The PDK used here is ASAP7 with modified .lib files: the timing, capacitance and power values were changed, while the .lef, .gds and wire RC files are unchanged. All results below are for the modified .lib, and differ from what the original PDK gives.

File: src/rtl/expr_seq_pkg.sv
// expr_seq_pkg: shared types, LFSR taps, default widths and operand field offsets for expr_vector_sequencer
package expr_seq_pkg;

    typedef enum logic [1:0] {S_IDLE, S_SETTLE, S_CAPTURE, S_DONE} state_e;

    localparam logic [63:0] LFSR_TAPS = 64'hD800_0000_0000_0000;

    localparam int DEF_OPW  = 60;
    localparam int DEF_RESW = 90;
    localparam int DEF_SIGW = 32;

    // LSB position of each operand inside op_vec (a0 at the MSB)
    localparam int A0_LSB = 56;
    localparam int A1_LSB = 51;
    localparam int A2_LSB = 45;
    localparam int A3_LSB = 41;
    localparam int A4_LSB = 36;
    localparam int A5_LSB = 30;
    localparam int B0_LSB = 26;
    localparam int B1_LSB = 21;
    localparam int B2_LSB = 15;
    localparam int B3_LSB = 11;
    localparam int B4_LSB = 6;
    localparam int B5_LSB = 0;

    // Galois right-shift step
    function automatic logic [63:0] lfsr_next(input logic [63:0] s);
        return s[0] ? ((s >> 1) ^ LFSR_TAPS) : (s >> 1);
    endfunction

endpackage

File: src/rtl/expr_seq_misr.sv
// expr_seq_misr: folds a RESW-bit result into SIGW bits and accumulates it with rotate-left XOR
// Ports: clk, rst_n (async active-low), clr_i (load zero, wins over en_i), en_i (accumulate y_i), y_i, sig_o
module expr_seq_misr
    import expr_seq_pkg::*;
#(
    parameter int RESW = DEF_RESW,
    parameter int SIGW = DEF_SIGW
) (
    input  logic            clk,
    input  logic            rst_n,
    input  logic            clr_i,
    input  logic            en_i,
    input  logic [RESW-1:0] y_i,
    output logic [SIGW-1:0] sig_o
);

    localparam int NCH  = (RESW + SIGW - 1) / SIGW;
    localparam int EXTW = NCH * SIGW;

    logic [EXTW-1:0] ext;
    logic [SIGW-1:0] fold;
    logic [SIGW-1:0] sig_q, sig_d;

    assign ext = EXTW'(y_i);

    always_comb begin
        fold = '0;
        for (int i = 0; i < NCH; i++) fold = fold ^ ext[i*SIGW +: SIGW];
        sig_d = clr_i ? '0 : en_i ? ({sig_q[SIGW-2:0], sig_q[SIGW-1]} ^ fold) : sig_q;
    end

    always_ff @(posedge clk or negedge rst_n)
        if (!rst_n) sig_q <= '0;
        else        sig_q <= sig_d;

    assign sig_o = sig_q;

endmodule

File: src/rtl/expr_vector_sequencer.sv
// expr_vector_sequencer: drives an expression datapath with LFSR operand vectors and signs its results in a MISR
// Ports: clk, rst_n (async active-low), start, abort, vec_count -> run control;
//        op_vec -> operands to datapath, y_in <- datapath result;
//        busy, done, vec_cnt, signature -> run status/result.
// Optional (EXPR_SEQ_GOLDEN_CMP_EN): golden_y in, mismatch_cnt / first_fail / fail_seen out.
module expr_vector_sequencer
    import expr_seq_pkg::*;
#(
    parameter int          OPW  = DEF_OPW,
    parameter int          RESW = DEF_RESW,
    parameter int          SIGW = DEF_SIGW,
    parameter int          CNTW = 16,
    parameter int          LAT  = 1,
    parameter logic [63:0] SEED = 64'h0000_0000_0000_0001
) (
    input  logic            clk,
    input  logic            rst_n,
    input  logic            start,
    input  logic            abort,
    input  logic [CNTW-1:0] vec_count,
    output logic [OPW-1:0]  op_vec,
    input  logic [RESW-1:0] y_in,
    output logic            busy,
    output logic            done,
    output logic [CNTW-1:0] vec_cnt,
    output logic [SIGW-1:0] signature
`ifdef EXPR_SEQ_GOLDEN_CMP_EN
    ,
    input  logic [RESW-1:0] golden_y,
    output logic [CNTW-1:0] mismatch_cnt,
    output logic [CNTW-1:0] first_fail,
    output logic            fail_seen
`endif
);

    localparam logic [3:0] WAIT_INIT = 4'(LAT - 1);

    state_e          state_q, state_d;
    logic [3:0]      wait_q, wait_d;
    logic [63:0]     lfsr_q, lfsr_d, lfsr_nx;
    logic [OPW-1:0]  op_q, op_d;
    logic [CNTW-1:0] cnt_q, cnt_d, len_q, len_d, cnt_inc;
    logic            accept, run, cap;

    assign lfsr_nx = lfsr_next(lfsr_q);
    assign cnt_inc = cnt_q + 1'b1;

    // abort overrides every transition, including a start in IDLE/DONE
    always_comb begin
        state_d = state_q;
        wait_d  = wait_q;
        accept  = 1'b0;
        cap     = 1'b0;
        if (abort) state_d = S_IDLE;
        else begin
            case (state_q)
                S_IDLE, S_DONE: if (start) begin
                    accept  = 1'b1;
                    state_d = (vec_count == '0) ? S_DONE : S_SETTLE;
                    wait_d  = WAIT_INIT;
                end
                S_SETTLE: begin
                    state_d = (wait_q == '0) ? S_CAPTURE : S_SETTLE;
                    wait_d  = (wait_q == '0) ? wait_q : wait_q - 1'b1;
                end
                S_CAPTURE: begin
                    cap     = 1'b1;
                    state_d = (cnt_inc == len_q) ? S_DONE : S_SETTLE;
                    wait_d  = WAIT_INIT;
                end
                default: state_d = S_IDLE;
            endcase
        end
        run    = accept && (vec_count != '0);
        lfsr_d = run ? SEED : cap ? lfsr_nx : lfsr_q;
        op_d   = run ? SEED[OPW-1:0] : cap ? lfsr_nx[OPW-1:0] : op_q;
        cnt_d  = accept ? '0 : cap ? cnt_inc : cnt_q;
        len_d  = accept ? vec_count : len_q;
    end

    always_ff @(posedge clk or negedge rst_n)
        if (!rst_n) begin
            state_q <= S_IDLE;
            wait_q  <= '0;
            lfsr_q  <= SEED;
            op_q    <= '0;
            cnt_q   <= '0;
            len_q   <= '0;
        end else begin
            state_q <= state_d;
            wait_q  <= wait_d;
            lfsr_q  <= lfsr_d;
            op_q    <= op_d;
            cnt_q   <= cnt_d;
            len_q   <= len_d;
        end

    expr_seq_misr #(.RESW(RESW), .SIGW(SIGW)) u_misr (
        .clk   (clk),
        .rst_n (rst_n),
        .clr_i (accept),
        .en_i  (cap),
        .y_i   (y_in),
        .sig_o (signature)
    );

    assign op_vec  = op_q;
    assign vec_cnt = cnt_q;
    assign busy    = (state_q == S_SETTLE) || (state_q == S_CAPTURE);
    assign done    = (state_q == S_DONE);

`ifdef EXPR_SEQ_GOLDEN_CMP_EN
    logic [CNTW-1:0] mm_q, mm_d, ff_q, ff_d;
    logic            seen_q, seen_d, miss;

    always_comb begin
        miss   = cap && (y_in != golden_y);
        mm_d   = accept ? '0 : miss ? mm_q + 1'b1 : mm_q;
        ff_d   = accept ? '0 : (miss && !seen_q) ? cnt_q : ff_q;
        seen_d = accept ? 1'b0 : seen_q | miss;
    end

    always_ff @(posedge clk or negedge rst_n)
        if (!rst_n) begin
            mm_q   <= '0;
            ff_q   <= '0;
            seen_q <= 1'b0;
        end else begin
            mm_q   <= mm_d;
            ff_q   <= ff_d;
            seen_q <= seen_d;
        end

    assign mismatch_cnt = mm_q;
    assign first_fail   = ff_q;
    assign fail_seen    = seen_q;
`endif

endmodule

File: config.mk
export PLATFORM = asap7
export DESIGN_NAME = expr_vector_sequencer
export DESIGN_NICKNAME = d
export VERILOG_FILES = /design/src/rtl/expr_seq_pkg.sv /design/src/rtl/expr_seq_misr.sv /design/src/rtl/expr_vector_sequencer.sv
export SDC_FILE = /design/constraint.sdc
export NUM_CORES = 1
export LEC_CHECK = 0
export ABC_AREA = 1
export BUFFER_PORTS_ARGS = -buffer_cell BUFx4_ASAP7_75t_R
export CAP_MARGIN = 25
export CORE_UTILIZATION = 40
export CORNER = WC
export DETAILED_ROUTE_END_ITERATION = 12
export HOLD_SLACK_MARGIN = 12.0
export SYNTH_ARGS = -nofsm -noshare
export SYNTH_HDL_FRONTEND = slang
export SYNTH_SLANG_ARGS = --single-unit
export WC_NLDM_LIB_FILES = /design/modified/asap7sc7p5t_AO_RVT_SS_nldm_211120.lib /design/modified/asap7sc7p5t_INVBUF_RVT_SS_nldm_220122.lib /design/modified/asap7sc7p5t_OA_RVT_SS_nldm_211120.lib /design/modified/asap7sc7p5t_SIMPLE_RVT_SS_nldm_211120.lib /design/modified/asap7sc7p5t_SEQ_RVT_SS_nldm_220123.lib
File: constraint.sdc
# times in ps, capacitances in fF
create_clock -name clk -period 490 [get_ports clk]
set_input_delay 24.5 -clock clk [delete_from_list [all_inputs] [get_ports clk]]
set_output_delay 24.5 -clock clk [all_outputs]
set_load 1 [all_outputs]
File: asap7_excerpts/config.mk
# Excerpt of asap7/config.mk
# The design's config.mk overrides what is set with ?=.
export DONT_USE_CELLS          = *x1p*_ASAP7* *xp*_ASAP7*
export DONT_USE_CELLS          += SDF* ICG*
export PLACE_DENSITY ?= 0.60
export MIN_ROUTING_LAYER       ?= M2
export MIN_CLK_ROUTING_LAYER   ?= M4
export MAX_ROUTING_LAYER       ?= M7
File: asap7_excerpts/tech.lef
# Excerpt of asap7/lef/asap7_tech_1x_201209.lef
LAYER M1
  TYPE ROUTING ;
  DIRECTION VERTICAL ;
  PITCH 0.036 ;
  WIDTH 0.018 ;
END M1
LAYER M2
  TYPE ROUTING ;
  DIRECTION HORIZONTAL ;
  WIDTH 0.018 ;
  PITCH 0.045 0.036 ;
END M2
LAYER M3
  TYPE ROUTING ;
  DIRECTION VERTICAL ;
  PITCH 0.036 ;
  WIDTH 0.018 ;
END M3
LAYER M4
  TYPE ROUTING ;
  DIRECTION HORIZONTAL ;
  PITCH 0.048 ;
  WIDTH 0.024 ;
END M4
LAYER M5
  TYPE ROUTING ;
  DIRECTION VERTICAL ;
  PITCH 0.048 ;
  WIDTH 0.024 ;
END M5
LAYER M6
  TYPE ROUTING ;
  DIRECTION HORIZONTAL ;
  PITCH 0.064 ;
  WIDTH 0.032 ;
END M6
LAYER M7
  TYPE ROUTING ;
  DIRECTION VERTICAL ;
  PITCH 0.064 ;
  WIDTH 0.032 ;
  TYPE ROUTING ;
  DIRECTION VERTICAL ;
END M7
# Excerpt of asap7/lef/asap7sc7p5t_28_R_1x_220121a.lef
SITE asap7sc7p5t
  CLASS CORE ;
  SIZE 0.054 BY 0.270 ;
END asap7sc7p5t
File: asap7_excerpts/setRC.tcl
# Excerpt of asap7/setRC.tcl
# Resistance in kohm and capacitance in fF, per um of wire. Final timing uses extracted values instead.
set_layer_rc -layer M2 -resistance 4.62311E-02 -capacitance 1.84542E-01
set_layer_rc -layer M3 -resistance 3.63251E-02 -capacitance 1.53955E-01
set_layer_rc -layer M4 -resistance 2.03083E-02 -capacitance 1.89434E-01
set_layer_rc -layer M5 -resistance 1.93005E-02 -capacitance 1.71593E-01
set_layer_rc -layer M6 -resistance 1.18619E-02 -capacitance 1.76146E-01
set_layer_rc -layer M7 -resistance 1.25311E-02 -capacitance 1.47030E-01
set_wire_rc -signal -resistance 3.23151E-02 -capacitance 1.73323E-01
set_wire_rc -clock -resistance 5.13971E-02 -capacitance 1.44549E-01
File: asap7_excerpts/modified/cells.lib
/* Modified .lib (not the original ASAP7 values) */
/* An excerpt, not the whole library; the values are the modified ones that the flow read. Cells:
   for some kinds of gate, the type with the most instances after synthesis of the first run. It
   also covers part of the worst setup path after layout of the first run. Delay tables are given
   for some arcs of that path, cut to the rows and columns near its slews and loads. Where several
   tables fit an arc's edges, the slowest sets its delay; tables that set no delay on this path are
   left out. Further tables are examples, with their first few index points only. All files have the
   units and conditions of the first. Other cells, attributes and tables are omitted. */
/* /design/modified/asap7sc7p5t_AO_RVT_SS_nldm_211120.lib (modified) */
library (asap7sc7p5t_AO_RVT_SS_nldm_211120) {
  delay_model : table_lookup;
  capacitive_load_unit (1,ff);
  leakage_power_unit : "1pW";
  time_unit : "1ps";
  voltage_unit : "1V";
  input_threshold_pct_fall : 50;
  input_threshold_pct_rise : 50;
  nom_voltage : 0.63;
  output_threshold_pct_fall : 50;
  output_threshold_pct_rise : 50;
  slew_lower_threshold_pct_fall : 10;
  slew_lower_threshold_pct_rise : 10;
  slew_upper_threshold_pct_fall : 90;
  slew_upper_threshold_pct_rise : 90;
  lu_table_template (delay_template_7x7_x1) {
    variable_1 : input_net_transition;
    variable_2 : total_output_net_capacitance;
  }
  power_lut_template (power_template_7x7_x1) {
    variable_1 : input_transition_time;
    variable_2 : total_output_net_capacitance;
  }
  cell (AO32x1_ASAP7_75t_R) {
    area : 0.11664;
    leakage_power () {
      value : 2580.28;
    }
    pin (Y) {
      direction : output;
      function : "(A1 * A2 * A3) + (B1 * B2)";
      timing () {
        related_pin : "B2";
        timing_sense : positive_unate;
        timing_type : combinational;
        when : "(A1 * A2 * !A3 * B1)";
        cell_rise (delay_template_7x7_x1) {
          index_1 ("160, 320");
          index_2 ("0.72, 1.44");
          values ( \
            "39.3306, 43.6141", \
            "50.1162, 54.8372" \
          );
        }
      }
      internal_power () {
        related_pin : "B2";
        when : "(!A1 * !A2 * !A3 * B1)";
        rise_power (power_template_7x7_x1) {
          index_1 ("5, 10");
          index_2 ("0.72, 1.44, 2.88");
          values ( \
            "0.0473549, 0.0488161, 0.0502636", \
            "0.0465477, 0.0480698, 0.0495292" \
          );
        }
      }
    }
    pin (A1) {
      direction : input;
      capacitance : 0.387592;
    }
    pin (A2) {
      direction : input;
      capacitance : 0.317769;
    }
    pin (A3) {
      direction : input;
      capacitance : 0.357858;
    }
    pin (B1) {
      direction : input;
      capacitance : 0.344775;
    }
    pin (B2) {
      direction : input;
      capacitance : 0.309668;
    }
  }
}
/* /design/modified/asap7sc7p5t_INVBUF_RVT_SS_nldm_220122.lib (modified) */
library (asap7sc7p5t_INVBUF_RVT_SS_nldm_211120) {
  lu_table_template (delay_template_7x7_x1) {
    variable_1 : input_net_transition;
    variable_2 : total_output_net_capacitance;
  }
  cell (BUFx2_ASAP7_75t_R) {
    area : 0.0729;
    leakage_power () {
      value : 3111.74;
    }
    pin (Y) {
      direction : output;
      function : "A";
      timing () {
        related_pin : "A";
        timing_sense : positive_unate;
        timing_type : combinational;
        cell_rise (delay_template_7x7_x1) {
          index_1 ("5, 10, 20");
          index_2 ("1.44, 2.88, 5.76");
          values ( \
            "21.9664, 26.7343, 35.4289", \
            "23.6738, 28.463, 37.0681", \
            "26.9073, 31.6534, 40.3559" \
          );
        }
      }
    }
    pin (A) {
      direction : input;
      capacitance : 0.501435;
    }
  }
  cell (INVx1_ASAP7_75t_R) {
    area : 0.04374;
    leakage_power () {
      value : 742.516;
    }
    pin (Y) {
      direction : output;
      function : "!A";
      timing () {
        related_pin : "A";
        timing_sense : negative_unate;
        timing_type : combinational;
        cell_rise (delay_template_7x7_x1) {
          index_1 ("5, 10, 20");
          index_2 ("0.72, 1.44, 2.88");
          values ( \
            "10.0354, 14.7695, 24.1175", \
            "11.8226, 16.5894, 25.948", \
            "15.3621, 20.2291, 29.6088" \
          );
        }
      }
    }
    pin (A) {
      direction : input;
      capacitance : 0.590341;
    }
  }
}
/* /design/modified/asap7sc7p5t_OA_RVT_SS_nldm_211120.lib (modified) */
library (asap7sc7p5t_OA_RVT_SS_nldm_211120) {
  lu_table_template (delay_template_7x7_x1) {
    variable_1 : input_net_transition;
    variable_2 : total_output_net_capacitance;
  }
  cell (OAI21x1_ASAP7_75t_R) {
    area : 0.11664;
    leakage_power () {
      value : 1680.1;
    }
    pin (Y) {
      direction : output;
      function : "(!A1 * !A2) + (!B)";
      timing () {
        related_pin : "A1";
        timing_sense : negative_unate;
        timing_type : combinational;
        cell_rise (delay_template_7x7_x1) {
          index_1 ("5, 10, 20");
          index_2 ("0.72, 1.44");
          values ( \
            "15.8677, 20.7777", \
            "17.349, 22.2357", \
            "20.5258, 25.4248" \
          );
        }
      }
    }
    pin (A1) {
      direction : input;
      capacitance : 1.08993;
    }
    pin (A2) {
      direction : input;
      capacitance : 0.926829;
    }
    pin (B) {
      direction : input;
      capacitance : 1.23761;
    }
  }
}
/* /design/modified/asap7sc7p5t_SIMPLE_RVT_SS_nldm_211120.lib (modified) */
library (asap7sc7p5t_SIMPLE_RVT_SS_nldm_211120) {
  lu_table_template (delay_template_7x7_x1) {
    variable_1 : input_net_transition;
    variable_2 : total_output_net_capacitance;
  }
  power_lut_template (power_template_7x7_x1) {
    variable_1 : input_transition_time;
    variable_2 : total_output_net_capacitance;
  }
  cell (AND3x1_ASAP7_75t_R) {
    area : 0.08748;
    leakage_power () {
      value : 2427.56;
    }
    pin (Y) {
      direction : output;
      function : "(A * B * C)";
      timing () {
        related_pin : "A";
        timing_sense : positive_unate;
        timing_type : combinational;
        cell_fall (delay_template_7x7_x1) {
          index_1 ("20, 40");
          index_2 ("2.88, 5.76, 11.52");
          values ( \
            "25.797, 35.6426, 55.1687", \
            "30.0496, 39.8833, 59.4968" \
          );
        }
      }
    }
    pin (A) {
      direction : input;
      capacitance : 0.543181;
    }
    pin (B) {
      direction : input;
      capacitance : 0.506022;
    }
    pin (C) {
      direction : input;
      capacitance : 0.50524;
    }
  }
  cell (NAND2x1_ASAP7_75t_R) {
    area : 0.08748;
    leakage_power () {
      value : 917.91;
    }
    pin (Y) {
      direction : output;
      function : "(!A) + (!B)";
      timing () {
        related_pin : "A";
        timing_sense : negative_unate;
        timing_type : combinational;
        cell_rise (delay_template_7x7_x1) {
          index_1 ("5, 10, 20");
          index_2 ("0.72, 1.44");
          values ( \
            "10.2654, 13.5204", \
            "11.393, 14.676", \
            "13.8191, 17.0821" \
          );
        }
      }
    }
    pin (A) {
      direction : input;
      capacitance : 0.91565;
    }
    pin (B) {
      direction : input;
      capacitance : 0.9152;
    }
  }
  cell (NOR2x1_ASAP7_75t_R) {
    area : 0.08748;
    leakage_power () {
      value : 2055.85;
    }
    pin (Y) {
      direction : output;
      function : "(!A * !B)";
      timing () {
        related_pin : "A";
        timing_sense : negative_unate;
        timing_type : combinational;
        cell_rise (delay_template_7x7_x1) {
          index_1 ("20, 40, 80");
          index_2 ("1.44, 2.88");
          values ( \
            "20.3472, 28.5248", \
            "24.5595, 33.1511", \
            "29.9009, 40.1809" \
          );
        }
      }
    }
    pin (A) {
      direction : input;
      capacitance : 0.808576;
    }
    pin (B) {
      direction : input;
      capacitance : 0.821862;
    }
  }
  cell (NOR2x2_ASAP7_75t_R) {
    area : 0.1458;
    pin (Y) {
      direction : output;
      function : "(!A * !B)";
      timing () {
        related_pin : "A";
        timing_sense : negative_unate;
        timing_type : combinational;
        cell_fall (delay_template_7x7_x1) {
          index_1 ("40, 80");
          index_2 ("1.44, 2.88, 5.76");
          values ( \
            "20.6657, 24.831, 31.5616", \
            "28.4621, 34.0479, 43.1754" \
          );
        }
      }
      timing () {
        related_pin : "B";
        timing_sense : negative_unate;
        timing_type : combinational;
        cell_rise (delay_template_7x7_x1) {
          index_1 ("20, 40, 80");
          index_2 ("23.04, 46.08");
          values ( \
            "75.5628, 140.07", \
            "81.2279, 145.475", \
            "92.6033, 156.96" \
          );
        }
      }
    }
    pin (A) {
      direction : input;
      capacitance : 1.55671;
    }
    pin (B) {
      direction : input;
      capacitance : 1.65741;
    }
  }
  cell (OR2x2_ASAP7_75t_R) {
    area : 0.08748;
    leakage_power () {
      value : 2343.57;
    }
    pin (Y) {
      direction : output;
      function : "(A) + (B)";
      timing () {
        related_pin : "A";
        timing_sense : positive_unate;
        timing_type : combinational;
        cell_rise (delay_template_7x7_x1) {
          index_1 ("5, 10, 20");
          index_2 ("1.44, 2.88, 5.76");
          values ( \
            "16.4329, 19.7755, 25.8254", \
            "17.6192, 20.9586, 27.0275", \
            "19.8668, 23.1977, 29.252" \
          );
        }
      }
    }
    pin (A) {
      direction : input;
      capacitance : 0.525068;
    }
    pin (B) {
      direction : input;
      capacitance : 0.540371;
    }
  }
  cell (TIEHIx1_ASAP7_75t_R) {
    area : 0.04374;
    leakage_power () {
      value : 0.970527;
    }
    pin (H) {
      direction : output;
      function : "1";
    }
  }
  cell (XOR2x2_ASAP7_75t_R) {
    area : 0.16038;
    leakage_power () {
      value : 4937.3;
    }
    pin (Y) {
      direction : output;
      function : "(A * !B) + (!A * B)";
      timing () {
        related_pin : "A";
        timing_sense : positive_unate;
        timing_type : combinational;
        when : "!B";
        cell_rise (delay_template_7x7_x1) {
          index_1 ("5, 10, 20");
          index_2 ("1.44, 2.88");
          values ( \
            "20.7338, 24.5661", \
            "21.6481, 25.4722", \
            "23.223, 27.047" \
          );
        }
      }
      internal_power () {
        related_pin : "B";
        when : "!A";
        rise_power (power_template_7x7_x1) {
          index_1 ("5, 10, 20");
          index_2 ("1.44, 2.88");
          values ( \
            "0.10488, 0.108088", \
            "0.104236, 0.107315", \
            "0.103366, 0.106322" \
          );
        }
      }
    }
    pin (A) {
      direction : input;
      capacitance : 0.754057;
    }
    pin (B) {
      direction : input;
      capacitance : 0.802029;
    }
  }
}
/* /design/modified/asap7sc7p5t_SEQ_RVT_SS_nldm_220123.lib (modified) */
library (asap7sc7p5t_SEQ_RVT_SS_nldm_220123) {
  lu_table_template (delay_template_7x7) {
    variable_1 : input_net_transition;
    variable_2 : total_output_net_capacitance;
  }
  power_lut_template (passive_power_template_7x1) {
    variable_1 : input_transition_time;
  }
  cell (DFFASRHQNx1_ASAP7_75t_R) {
    area : 0.37908;
    leakage_power () {
      value : 4645.09;
    }
    pin (QN) {
      direction : output;
      function : "IQN";
      timing () {
        related_pin : "CLK";
        timing_sense : non_unate;
        timing_type : rising_edge;
        cell_fall (delay_template_7x7) {
          index_1 ("10, 20, 40");
          index_2 ("2.88, 5.76, 11.52");
          values ( \
            "94.1175, 112.395, 141.499", \
            "97.3954, 115.68, 144.767", \
            "103.549, 121.821, 150.94" \
          );
        }
      }
    }
    pin (CLK) {
      direction : input;
      capacitance : 0.360205;
      internal_power () {
        when : "(!D * !RESETN * !SETN * !QN)";
        rise_power (passive_power_template_7x1) {
          index_1 ("5, 10");
          values ( \
            "0.137974, 0.136952" \
          );
        }
      }
    }
    pin (D) {
      direction : input;
      capacitance : 0.438083;
    }
    pin (RESETN) {
      direction : input;
      capacitance : 0.584341;
    }
    pin (SETN) {
      direction : input;
      capacitance : 0.85192;
    }
    ff (IQN,IQNN) {
      clear : "!SETN";
      clocked_on : "CLK";
      next_state : "!D";
      preset : "!RESETN";
    }
  }
}
Results with the modified .lib:
======== Cells and area after synthesis of the first run, for the excerpt's cell types ========
cells by type
  library cell                   count  total area (µm²)
  DFFASRHQNx1                    135    51.176
  INVx1                          130    5.686
  BUFx2                          112    8.165
  AO32x1                         107    12.480
  XOR2x2                         55     8.821
  NAND2x1                        47     4.112
  NOR2x1                         40     3.499
  OR2x2                          27     2.362
  AND3x1                         8      0.700
  NOR2x2                         3      0.437
  OAI21x1                        2      0.233
  TIEHIx1                        1      0.044
  types not in the excerpt (21)  192    24.742
  total                          859    122.457

======== Worst setup path after layout of the first run, arc by arc ========
With extracted wires. A load is pins plus wire; the timer also models wire resistance, so a delay can differ from the table's value at that load.
launch
  path type ............................... register to register
  launch clock arrival .................... 109.5 ps
arcs
  library cell  arc      transitions  input wire delay (ps)  slew at the input (ps)  fanout  load (fF)  cell delay (ps)
  DFFASRHQNx1   CLK->QN  rise->fall   0.0                    20.6                    6       5.80       115.8
  NOR2x1        A->Y     fall->rise   0.4                    79.4                    3       2.80       39.4
  NOR2x2        A->Y     rise->fall   0.2                    49.7                    2       1.86       23.8
  AND3x1        A->Y     fall->fall   0.1                    22.4                    3       3.27       27.5
  NOR2x2        B->Y     fall->rise   0.3                    27.3                    48      29.58      89.0
  AO32x1        B2->Y    rise->rise   13.8                   209.0                   1       0.55       41.6
  BUFx2         A->Y     rise->rise   0.0                    15.8                    1       0.60       22.8
  BUFx2         A->Y     rise->rise   0.0                    9.8                     1       0.61       20.8
at the end point
  data arrival time ....................... 505.2 ps
  data required time ...................... 568.6 ps
  setup slack ............................. 63.4 ps

Results with the modified .lib:
==> run_results.csv, run 1 <==
group,metric,value,unit
status,status,"complete, no violations",
yosys,yosys.area.top_type,"DFFASRHQNx1",
critical_path,cp_slowest_cell,"DFFASRHQNx1",
clock_tree,clock_sinks,135,
clock_tree,root_buffer,"BUFx4",
timing,fin_skew,8.05,ps
clock_tree,cts.path.max_buffers,2,
detailed_routing,top_layer,"M5",
power_and_ir_drop,power_density,4450,nW/um^2
floorplan,io_pins,220,
place,placed_cell_area,135,sq um
critical_path,critPathLaunchType,"flip-flop",
detailed_routing,drt-m2-wl,1030,microns
min_path,min-delay-path-class,"input pin to flip-flop",
timing,tightestPinTransition,215,ps
detailed_routing,vias_per_cell,6.21,
critical_path,worstSetupPathType,"flip-flop to flip-flop",
yosys,synth.area.top_cells,"DFFASRHQNx1 42%, AO32x1 10%, BUFx6f 8.0%",
detailed_routing,ant_nets,0,
critical_path,cpPeakStageDelay,116,ps
yosys,synth_flop_cell,"DFFASRHQNx1",
timing,finalSetupTns,0,ps
timing,relSlewSlack,32.8,%
critical_path,critPathCaptureType,"flip-flop",
grt,gr-total-overflow,0,
critical_path,crit_fanout,48,
timing,fin_crit,427,ps
floorplan,floorplan.initialDensity,40.6,%
detailed_routing,via_count,9117,
cells_and_area,antenna_cells,0,
timing,setup_viol,0,
critical_path,crit_arrival,505,ps
place,numPortBuffers,219,
cells_and_area,fin_nets,1437,
clock_tree,cts_tree,"done",
detailed_routing,first_iter_violations,235,
timing,final.setup.worst_slack,63.4,ps
cells_and_area,n_fill_cell,1469,
timing,hold_viol_final,0,
floorplan,die_w,19.5,microns
power_and_ir_drop,total_power,726,uW
clock_tree,htreeDepth,4,
floorplan,num_rows,64,
floorplan,die-height,19.5,microns
yosys,synth_cells,859,
cells_and_area,layout-drive-gt1-share,50.7,%
timing,finalMaxSlewViolations,0,
cells_and_area,syn_to_final_growth,33.2,%
grt,gr-usage-all-layers,8.61,%
yosys,yosysSeqAreaShare,41.8,%
floorplan,core,301,sq um
critical_path,path_cells,"NOR2x1, NOR2x2, AND3x1, NOR2x2, AO32x1, BUFx2, BUFx2",
critical_path,crit_family,"simple AND/OR/NAND/NOR gates",
clock_tree,clk_latency,109,ps
detailed_routing,routed-wl-m3,1350,microns
detailed_routing,dr_wl_m4,215,microns
power_and_ir_drop,power_leakage,2950,nW
yosys,synth_top_cell_area_share,41.8,%
power_and_ir_drop,ir_worst_vdd,1.89,mV
cells_and_area,final_core_util,54.1,%
yosys,yosysUniqueCellTypes,33,
yosys,ys_async_sr_fraction,100,%
timing,rsz0062_at_grt,"no",
cells_and_area,fin_area,163,sq um
timing,max_freq,2340,MHz
grt,grt_max_degree,80,
timing,post-route-period-util,87.1,%
detailed_routing,wl_per_cell,1.86,microns
place,preCtsSetupSlack,89.1,ps
critical_path,cp_num_buf_inv,2,
floorplan,die_area,380,sq um
cells_and_area,final_cell_mix,"291 x BUFx2, 220 x BUFx4, 135 x DFFASRHQNx1, 135 x TIEHIx1, 129 x INVx1",
critical_path,required,569,ps
yosys,syn_area,122,sq um
clock_tree,clk_pin_slew_worst_paths,21,ps
place,routabilityCongestion,0.562,
grt,grt_pass1_vias,8487,
detailed_routing,first_pass_iters,4,
clock_tree,numCtsBuffers,17,
detailed_routing,totalWireLength,2730,microns
yosys,ys_warn_count,1,
cells_and_area,final_common_cell,"BUFx2",
grt,grt_pass1_wl,4220,microns
place,dpl.hpwl,1740,microns
yosys,syn_avg_cell_area,0.143,sq um
flow_run,drv_cap,0,
detailed_routing,drt_drc_violations_left,0,
yosys,ys_seq_elements,135,
per-stage QoR:
| stage | hold WS, ps | std cells |
|---|---|---|
| finish | 18.8 | 1468 |
| global route | 12.1 | 1468 |
| CTS | 6.75 | 1414 |
| detailed placement | 59.6 | 1146 |
| global placement | 59.2 | 1146 |
| floorplan | -13.6 | 993 |
layer usage:
layer	GRT usage, %	up-vias
M2	19.0	4997
M6	0	0
M4	2.35	145
M7	0	-
M1	-	3460
M5	2.78	0
M3	17.9	515
synthesized netlist by cell type (all sizes together) (3+ instances only):
cell type  instances
AND2               5
AND3               8
AO21              23
AO31               3
AO32             107
AOI21             15
BUF              202
DFFASRHQN        135
INV              134
NAND2             48
NAND3              4
NOR2              43
OR2               27
OR4                6
XNOR2             31
XOR2              55
worst paths after layout:
path | end | cells after the start | start | slack [ps]
worst max-delay path | u_misr.sig_o[6]$_DFFE_PN0P_ | 7 | state_q[0]$_DFFE_PN0P_ | 63
worst min register to register | wait_q[3]$_DFFE_PN0P_ | 1 | wait_q[3]$_DFFE_PN0P_ | 65
worst max register to register | u_misr.sig_o[6]$_DFFE_PN0P_ | 7 | state_q[0]$_DFFE_PN0P_ | 63
max in group asynchronous | vec_cnt[2]$_DFFE_PN0P_ | 6 | rst_n | 374
min in group asynchronous | lfsr_q[0]$_DFFE_PN1P_ | 6 | rst_n | 26
worst min-delay path | u_misr.sig_o[9]$_DFFE_PN0P_ | 6 | y_in[9] | 19
power by group:
| part | switching, mW | internal [mW] |
|---|---|---|
| registers | 0.0271 | 0.143 |
| logic | 0.126 | 0.155 |
| clock network | 0.100 | 0.171 |
logic make-up (layout without fill, tap and decap cells):
logic type	Yosys count	count (layout)	synth area share, %
buffers and inverters	336	683	21.2
AOI/OAI and AO/OA	157	157	14.8
and+or+nand+nor	144	144	10.9
DFF	135	135	41.8
xor gates and xnor gates	86	86	11.3
other	1	135	0.0357
layout make-up:
type	instances	area (sq um)	share of cell area (%)
clock buffers	26	6.17	3.78
clock inverters	6	0.496	0.304
inverters	134	5.98	3.66
multi-input cells	387	45.3	27.8
flip-flops and latches	135	51.2	31.4
well taps	128	3.73	2.29
tie cells	135	5.90	3.62
repair buffers	517	44.3	27.2
tightest hold or removal path: stages:
cell and delay, ps:
BUFx4 25, XOR2x2 23, NAND2x1 8, BUFx2 23, AO32x1 23, BUFx2 23
repair_timing:
| action | CTS | global route |
|---|---|---|
| hold buffers | 236 | 54 |
| hold endpoints to repair | 130 | 37 |
| setup buffers | 0 | 0 |
state kept, by name, summed over array words and instances (netlist names):
signal	count
wait_q	4
state_q	2
op_vec	1
vec_cnt	16
lfsr_q	64
len_q	16
u_misr.sig_o	32
No activity file was read; power rests on OpenSTA's default activity.
==> run 2, diff against run 1 <==
clock period = 460 ps   (was 490 ps; I/O delays follow)
Results with the modified .lib:
==> run 2 against run 1 <==
- die area stayed put
- clock skew is 0.47 ps lower
- final cell count hardly changed
- count of clock-buffer cells in the layout is 1 lower
- hold slack worse by 0.49 ps
==> run_results.csv, run 2 (synthesis gave the netlist of run 1 again) <==
group,metric,value,unit
floorplan,die_w,19.5,microns
power_and_ir_drop,internal_power,470,uW
critical_path,setup.worst_path.start,"state_q[1]$_DFFE_PN0P_",
timing,post-route-period-util,93.8,%
cells_and_area,largest_reg_flops,64,
timing,finalMaxSlewViolations,0,
grt,gr-total-overflow,0,
timing,fin_crit,431,ps
power_and_ir_drop,clkPwrFrac,34.3,%
timing,relSlewSlack,34.5,%
clock_tree,clk_latency,109,ps
timing,rsz0062_at_grt,"no",
cells_and_area,regMostFlops,"lfsr_q",
power_and_ir_drop,power_density,4550,nW/um^2
clock_tree,postCtsHoldBufs,238,
place,routabilityCongestion,0.554,
status,status,"complete, no violations",
cells_and_area,fin_nets,1438,
critical_path,r2r-end,"u_misr.sig_o[13]$_DFFE_PN0P_",
detailed_routing,first_iter_violations,277,
grt,grt_pass1_vias,8506,
timing,tightestPinTransition,210,ps
timing,hold_viol_final,0,
power_and_ir_drop,power_leakage,2920,nW
timing,fin_skew,7.58,ps
cells_and_area,final_cell_mix,"291 x BUFx2, 220 x BUFx4, 135 x DFFASRHQNx1, 135 x TIEHIx1, 129 x INVx1",
critical_path,critPathLaunchType,"flip-flop",
power_and_ir_drop,ir_worst_vdd,1.73,mV
flow_run,drv_cap,0,
detailed_routing,ant_nets,0,
grt,grt_max_degree,80,
detailed_routing,routed-wl-m3,1390,microns
floorplan,floorplan.initialDensity,40.6,%
place,dpl.hpwl,1760,microns
detailed_routing,via_count,9200,
floorplan,die_area,380,sq um
grt,grt_pass1_wl,4220,microns
critical_path,reg2reg_from,"state_q[1]$_DFFE_PN0P_",
clock_tree,numCtsBuffers,17,
timing,finalSetupTns,0,ps
timing,max_freq,2320,MHz
critical_path,cp_slowest_cell,"DFFASRHQNx1",
power_and_ir_drop,combPwrFrac,41.3,%
critical_path,critPathCaptureType,"flip-flop",
critical_path,required,539,ps
clock_tree,clock_sinks,135,
place,numPortBuffers,219,
clock_tree,clk_pin_slew_worst_paths,20,ps
floorplan,io_pins,220,
critical_path,worstSetupPathType,"flip-flop to flip-flop",
clock_tree,cts.path.max_buffers,2,
detailed_routing,wl_per_cell,1.86,microns
power_and_ir_drop,pwr-share-seq,24.4,%
cells_and_area,syn_to_final_growth,32.6,%
floorplan,core,301,sq um
critical_path,rrSetupSlack,29,ps
detailed_routing,vias_per_cell,6.26,
detailed_routing,drt_drc_violations_left,0,
clock_tree,cts_tree,"done",
timing,setup_viol,0,
clock_tree,root_buffer,"BUFx4",
power_and_ir_drop,switching_share,36.0,%
detailed_routing,totalWireLength,2740,microns
cells_and_area,layout-drive-gt1-share,50.8,%
cells_and_area,final_core_util,53.9,%
floorplan,num_rows,64,
min_path,min-delay-path-class,"input pin to flip-flop",
critical_path,ff2ff_path_depth,9,
critical_path,crit_arrival,510,ps
clock_tree,htreeDepth,4,
detailed_routing,dr_wl_m4,209,microns
floorplan,die-height,19.5,microns
detailed_routing,drt-m2-wl,1010,microns
critical_path,path_cells,"INVx3, NAND2x2, INVx4, NOR2x2, AND3x1, NOR2x2, AO32x1, BUFx2, BUFx2",
critical_path,crit_fanout,48,
cells_and_area,antenna_cells,0,
grt,gr-usage-all-layers,8.55,%
critical_path,critPathCapture,"u_misr.sig_o[13]$_DFFE_PN0P_",
detailed_routing,first_pass_iters,4,
power_and_ir_drop,p_sw,266,uW
cells_and_area,final_common_cell,"BUFx2",
clock_tree,postCtsSetupRepairBufs,0,
critical_path,cpPeakStageDelay,103,ps
[run 2: cell types whose count changed in the layout (fill, tap and decap cells not counted)]
cell	delta
BUFx24	-3
INVx3	+3
BUFx6f	-1
INVx5	-2
BUFx3	-1
BUFx5	+2
BUFx8	+3
[run 2: worst min path at each step]
| stage | from | endpoint | slack [ps] | depth (start not counted) |
|---|---|---|---|---|
| 6_report | y_in[76] | u_misr.sig_o[12]$_DFFE_PN0P_ | 18 | 6 |
| 3_5_place_dp | vec_count[7] | len_q[7]$_DFFE_PN0P_ | 58 | 2 |
| 3_3_place_gp | vec_count[2] | len_q[2]$_DFFE_PN0P_ | 58 | 2 |
| 4_1_cts | y_in[88] | u_misr.sig_o[24]$_DFFE_PN0P_ | 6 | 5 |
| 5_1_grt | y_in[76] | u_misr.sig_o[12]$_DFFE_PN0P_ | 12 | 6 |
| 2_1_floorplan | rst_n | lfsr_q[0]$_DFFE_PN1P_ | -15 | 0 |
[run 2: per-layer routing]
layer	GRT usage (%)	share of wire [%]	vias up
M7	0	0	-
M6	0	0	0
M5	2.85	4.5	0
M4	2.63	7.6	139
M3	17.7	51	520
M2	18.6	37	5079
M1	-	-	3462
[run 2: power by group through the flow]
stage	Sequential, mW	Combinational (mW)	Clock (mW)
after floorplan	0.179	0.192	0
after global placement	0.182	0.229	0
after detailed placement	0.182	0.231	0
after CTS	0.180	0.297	0.258
after global routing	0.183	0.323	0.267
final	0.180	0.305	0.253
[run 2: layout make-up]
cell class	count	area [sq um]
Tap cell	128	3.73
Timing Repair Buffer	518	44.5
Clock buffer	25	5.23
Clock inverter	7	0.510
Multi-Input combinational cell	387	45.3
Tie cell	135	5.90
Sequential cell	135	51.2
Inverter	134	5.98
Fill cell	1504	139
[run 2: stage by stage]
step                      instances  hold slack, ps  power [mW]  setup slack [ps]  area, sq um
after floorplan                 993           -15.1       0.371              87.7          128
after global placement         1148            57.9       0.411              79.0          135
after detailed placement       1148            58.1       0.413              70.9          135
after CTS                      1418            5.84       0.735              39.8          159
after global routing           1469            12.1       0.773              18.0          162
final                          1469            18.3       0.739              28.5          162
[run 2: worst max-delay path: cells and delay by family (launching register included)]
kind | cells | cell delay [ps]
AOI/OAI and AO/OA | 1 | 42
and+or+nand+nor | 4 | 145
DFF | 1 | 103
buffers and inverters | 4 | 90
==> run 3, diff against run 2 <==
CELL_PAD_IN_SITES_DETAIL_PLACEMENT = 1   (was not set)
CELL_PAD_IN_SITES_GLOBAL_PLACEMENT = 1   (was not set)
PLACE_DENSITY_LB_ADDON = 0.1   (was not set)
Results with the modified .lib:
==> run 3 against run 2 <==
- count of clock-buffer cells in the layout is 6 lower
- highest routed layer unchanged
- final cell count is 0.34% lower
- largest power group unchanged
- sequential share of layout area is 0.16 points higher
- combinational power hardly changed
- critical path depth is 3 higher
- clock power is 8% lower
- largest cell class unchanged
- power is 2.4% lower
==> run_results.csv, run 3 (synthesis gave the netlist of run 1 again) <==
group,metric,value,unit
power_and_ir_drop,ir_worst_vdd,1.86,mV
cells_and_area,syn_to_final_growth,31.9,%
cells_and_area,fin_area,162,sq um
grt,grt_pass1_wl,4440,microns
timing,post-route-period-util,92.4,%
power_and_ir_drop,power_leakage,2870,nW
cells_and_area,regMostFlops,"lfsr_q",
floorplan,num_rows,64,
critical_path,path_common_cell,"NOR2x1",
timing,final.setup.worst_slack,35.2,ps
min_path,min-delay-path-class,"input pin to flip-flop",
timing,max_freq,2350,MHz
detailed_routing,routed-wl-m3,1580,microns
detailed_routing,first_iter_violations,229,
timing,finalMaxSlewViolations,0,
clock_tree,clk_pin_slew_worst_paths,21,ps
critical_path,critPathCaptureType,"flip-flop",
detailed_routing,vias_per_cell,6.26,
grt,grt_pass1_vias,8595,
status,status,"complete, no violations",
critical_path,cp_slowest_cell,"DFFASRHQNx1",
detailed_routing,ant_nets,0,
critical_path,reg2reg_from,"vec_cnt[1]$_DFFE_PN0P_",
place,placed_cell_area,135,sq um
timing,relSlewSlack,28.9,%
detailed_routing,via_count,9162,
critical_path,cpPeakStageDelay,101,ps
cells_and_area,final_core_util,53.6,%
place,preCtsSetupSlack,64.3,ps
flow_run,drv_cap,0,
detailed_routing,dr_wl_m4,191,microns
critical_path,critPathLaunchType,"flip-flop",
cells_and_area,final_common_cell,"BUFx2",
place,numPortBuffers,219,
clock_tree,cts_tree,"done",
floorplan,floorplan.initialDensity,40.6,%
critical_path,required,538,ps
critical_path,path_cells,"NOR2x1, NAND2x1, NOR2x1, INVx1, NAND2x1, XOR2x2, NOR2x1, NAND2x1, NOR2x1, AOI21x1, OAI21x1, BUFx2",
timing,hold_viol_final,0,
grt,grt_max_degree,80,
grt,gr-usage-all-layers,9.08,%
timing,finalSetupTns,0,ps
clock_tree,cts.path.max_buffers,2,
timing,rsz0062_at_grt,"no",
clock_tree,root_buffer,"BUFx4",
cells_and_area,antenna_cells,0,
place,routabilityCongestion,0.544,
floorplan,io_pins,220,
critical_path,crit_fanout,7,
timing,tightestPinTransition,228,ps
power_and_ir_drop,power_density,4470,nW/um^2
cells_and_area,largest_reg_flops,64,
detailed_routing,totalWireLength,3010,microns
cells_and_area,final_cell_mix,"288 x BUFx2, 220 x BUFx4, 135 x DFFASRHQNx1, 135 x TIEHIx1, 129 x INVx1",
detailed_routing,wl_per_cell,2.05,microns
floorplan,die_w,19.5,microns
place,dpl.hpwl,1840,microns
detailed_routing,drt-m2-wl,1140,microns
detailed_routing,first_pass_iters,4,
grt,gr-total-overflow,0,
clock_tree,numCtsBuffers,17,
timing,fin_skew,10.4,ps
critical_path,crit_arrival,503,ps
floorplan,die-height,19.5,microns
power_and_ir_drop,total_power,722,uW
floorplan,die_area,380,sq um
cells_and_area,layout-drive-gt1-share,50.6,%
timing,setup_viol,0,
clock_tree,clock_sinks,135,
clock_tree,clk_latency,111,ps
detailed_routing,drt_drc_violations_left,0,
timing,fin_crit,425,ps
min_path,hp-start,"y_in[66]",
critical_path,worstSetupPathType,"flip-flop to flip-flop",
clock_tree,postCtsSetupRepairBufs,0,
cells_and_area,fin_nets,1433,
clock_tree,htreeDepth,4,
critical_path,setup.worst_path.start,"vec_cnt[1]$_DFFE_PN0P_",
floorplan,core,301,sq um
==> run 3: cell count changes in the layout (fill, tap and decap cells not counted), sizes merged <==
cell	before	now
BUF	543	532
CKINVDC	0	1
INV	141	146
==> run 3: timing repair <==
action | CTS | global route
endpoints found under the setup margin | 0 | 0
hold buffers | 237 | 47
hold endpoints to repair | 119 | 32
==> run 3: worst max-delay path: cells and delay by family, from the launching register on <==
| family | cells | cell delay [ps] |
|---|---|---|
| buf+inv | 2 | 58 |
| simple gates | 7 | 176 |
| flops | 1 | 101 |
| xor+xnor | 1 | 26 |
| compound gates | 2 | 29 |
==> run 3: final timing paths <==
path,slack [ps],cells after the start,end
setup / recovery,35,12,state_q[1]$_DFFE_PN0P_
min in group asynchronous,17,5,lfsr_q[7]$_DFFE_PN0P_
hold / removal,15,6,u_misr.sig_o[2]$_DFFE_PN0P_
hold reg to reg,64,1,wait_q[3]$_DFFE_PN0P_
setup reg to reg,35,12,state_q[1]$_DFFE_PN0P_
max in group asynchronous,341,5,lfsr_q[0]$_DFFE_PN1P_
==> run 3: metal layers <==
metal  up-vias  part of all wire, %  GRT usage [%]
M1        3452                    -              -
M2        5113                   38           20.2
M3         451                   52           19.2
M4         146                  6.4           2.27
M5           0                  3.4           2.50
M6           0                    0              0
M7           -                    0              0
==> run 3: area by class of cell <==
class | count | area, sq um
fill | 2177 | 140
sequential | 135 | 51.2
multi-input combinational | 387 | 45.3
timing repair buffer | 513 | 44.1
inverter | 134 | 5.98
tie | 135 | 5.90
clock buffer | 19 | 3.88
tap | 128 | 3.73
clock inverter | 13 | 1.39
==> run 3: metrics by stage <==
step / cells / hold slack, ps
CTS: 1417 / 4.33
global route: 1464 / 12.3
detailed placement: 1148 / 58.1
floorplan: 993 / -15.1
global placement: 1148 / 57.9
finish: 1464 / 15.2
==> run 3: where the power goes <==
part | switching, mW | internal (mW) | total, mW
Sequential | 0.0281 | 0.152 | 0.180
Combinational | 0.139 | 0.166 | 0.307
Clock | 0.114 | 0.120 | 0.234
Total | 0.281 | 0.437 | 0.722
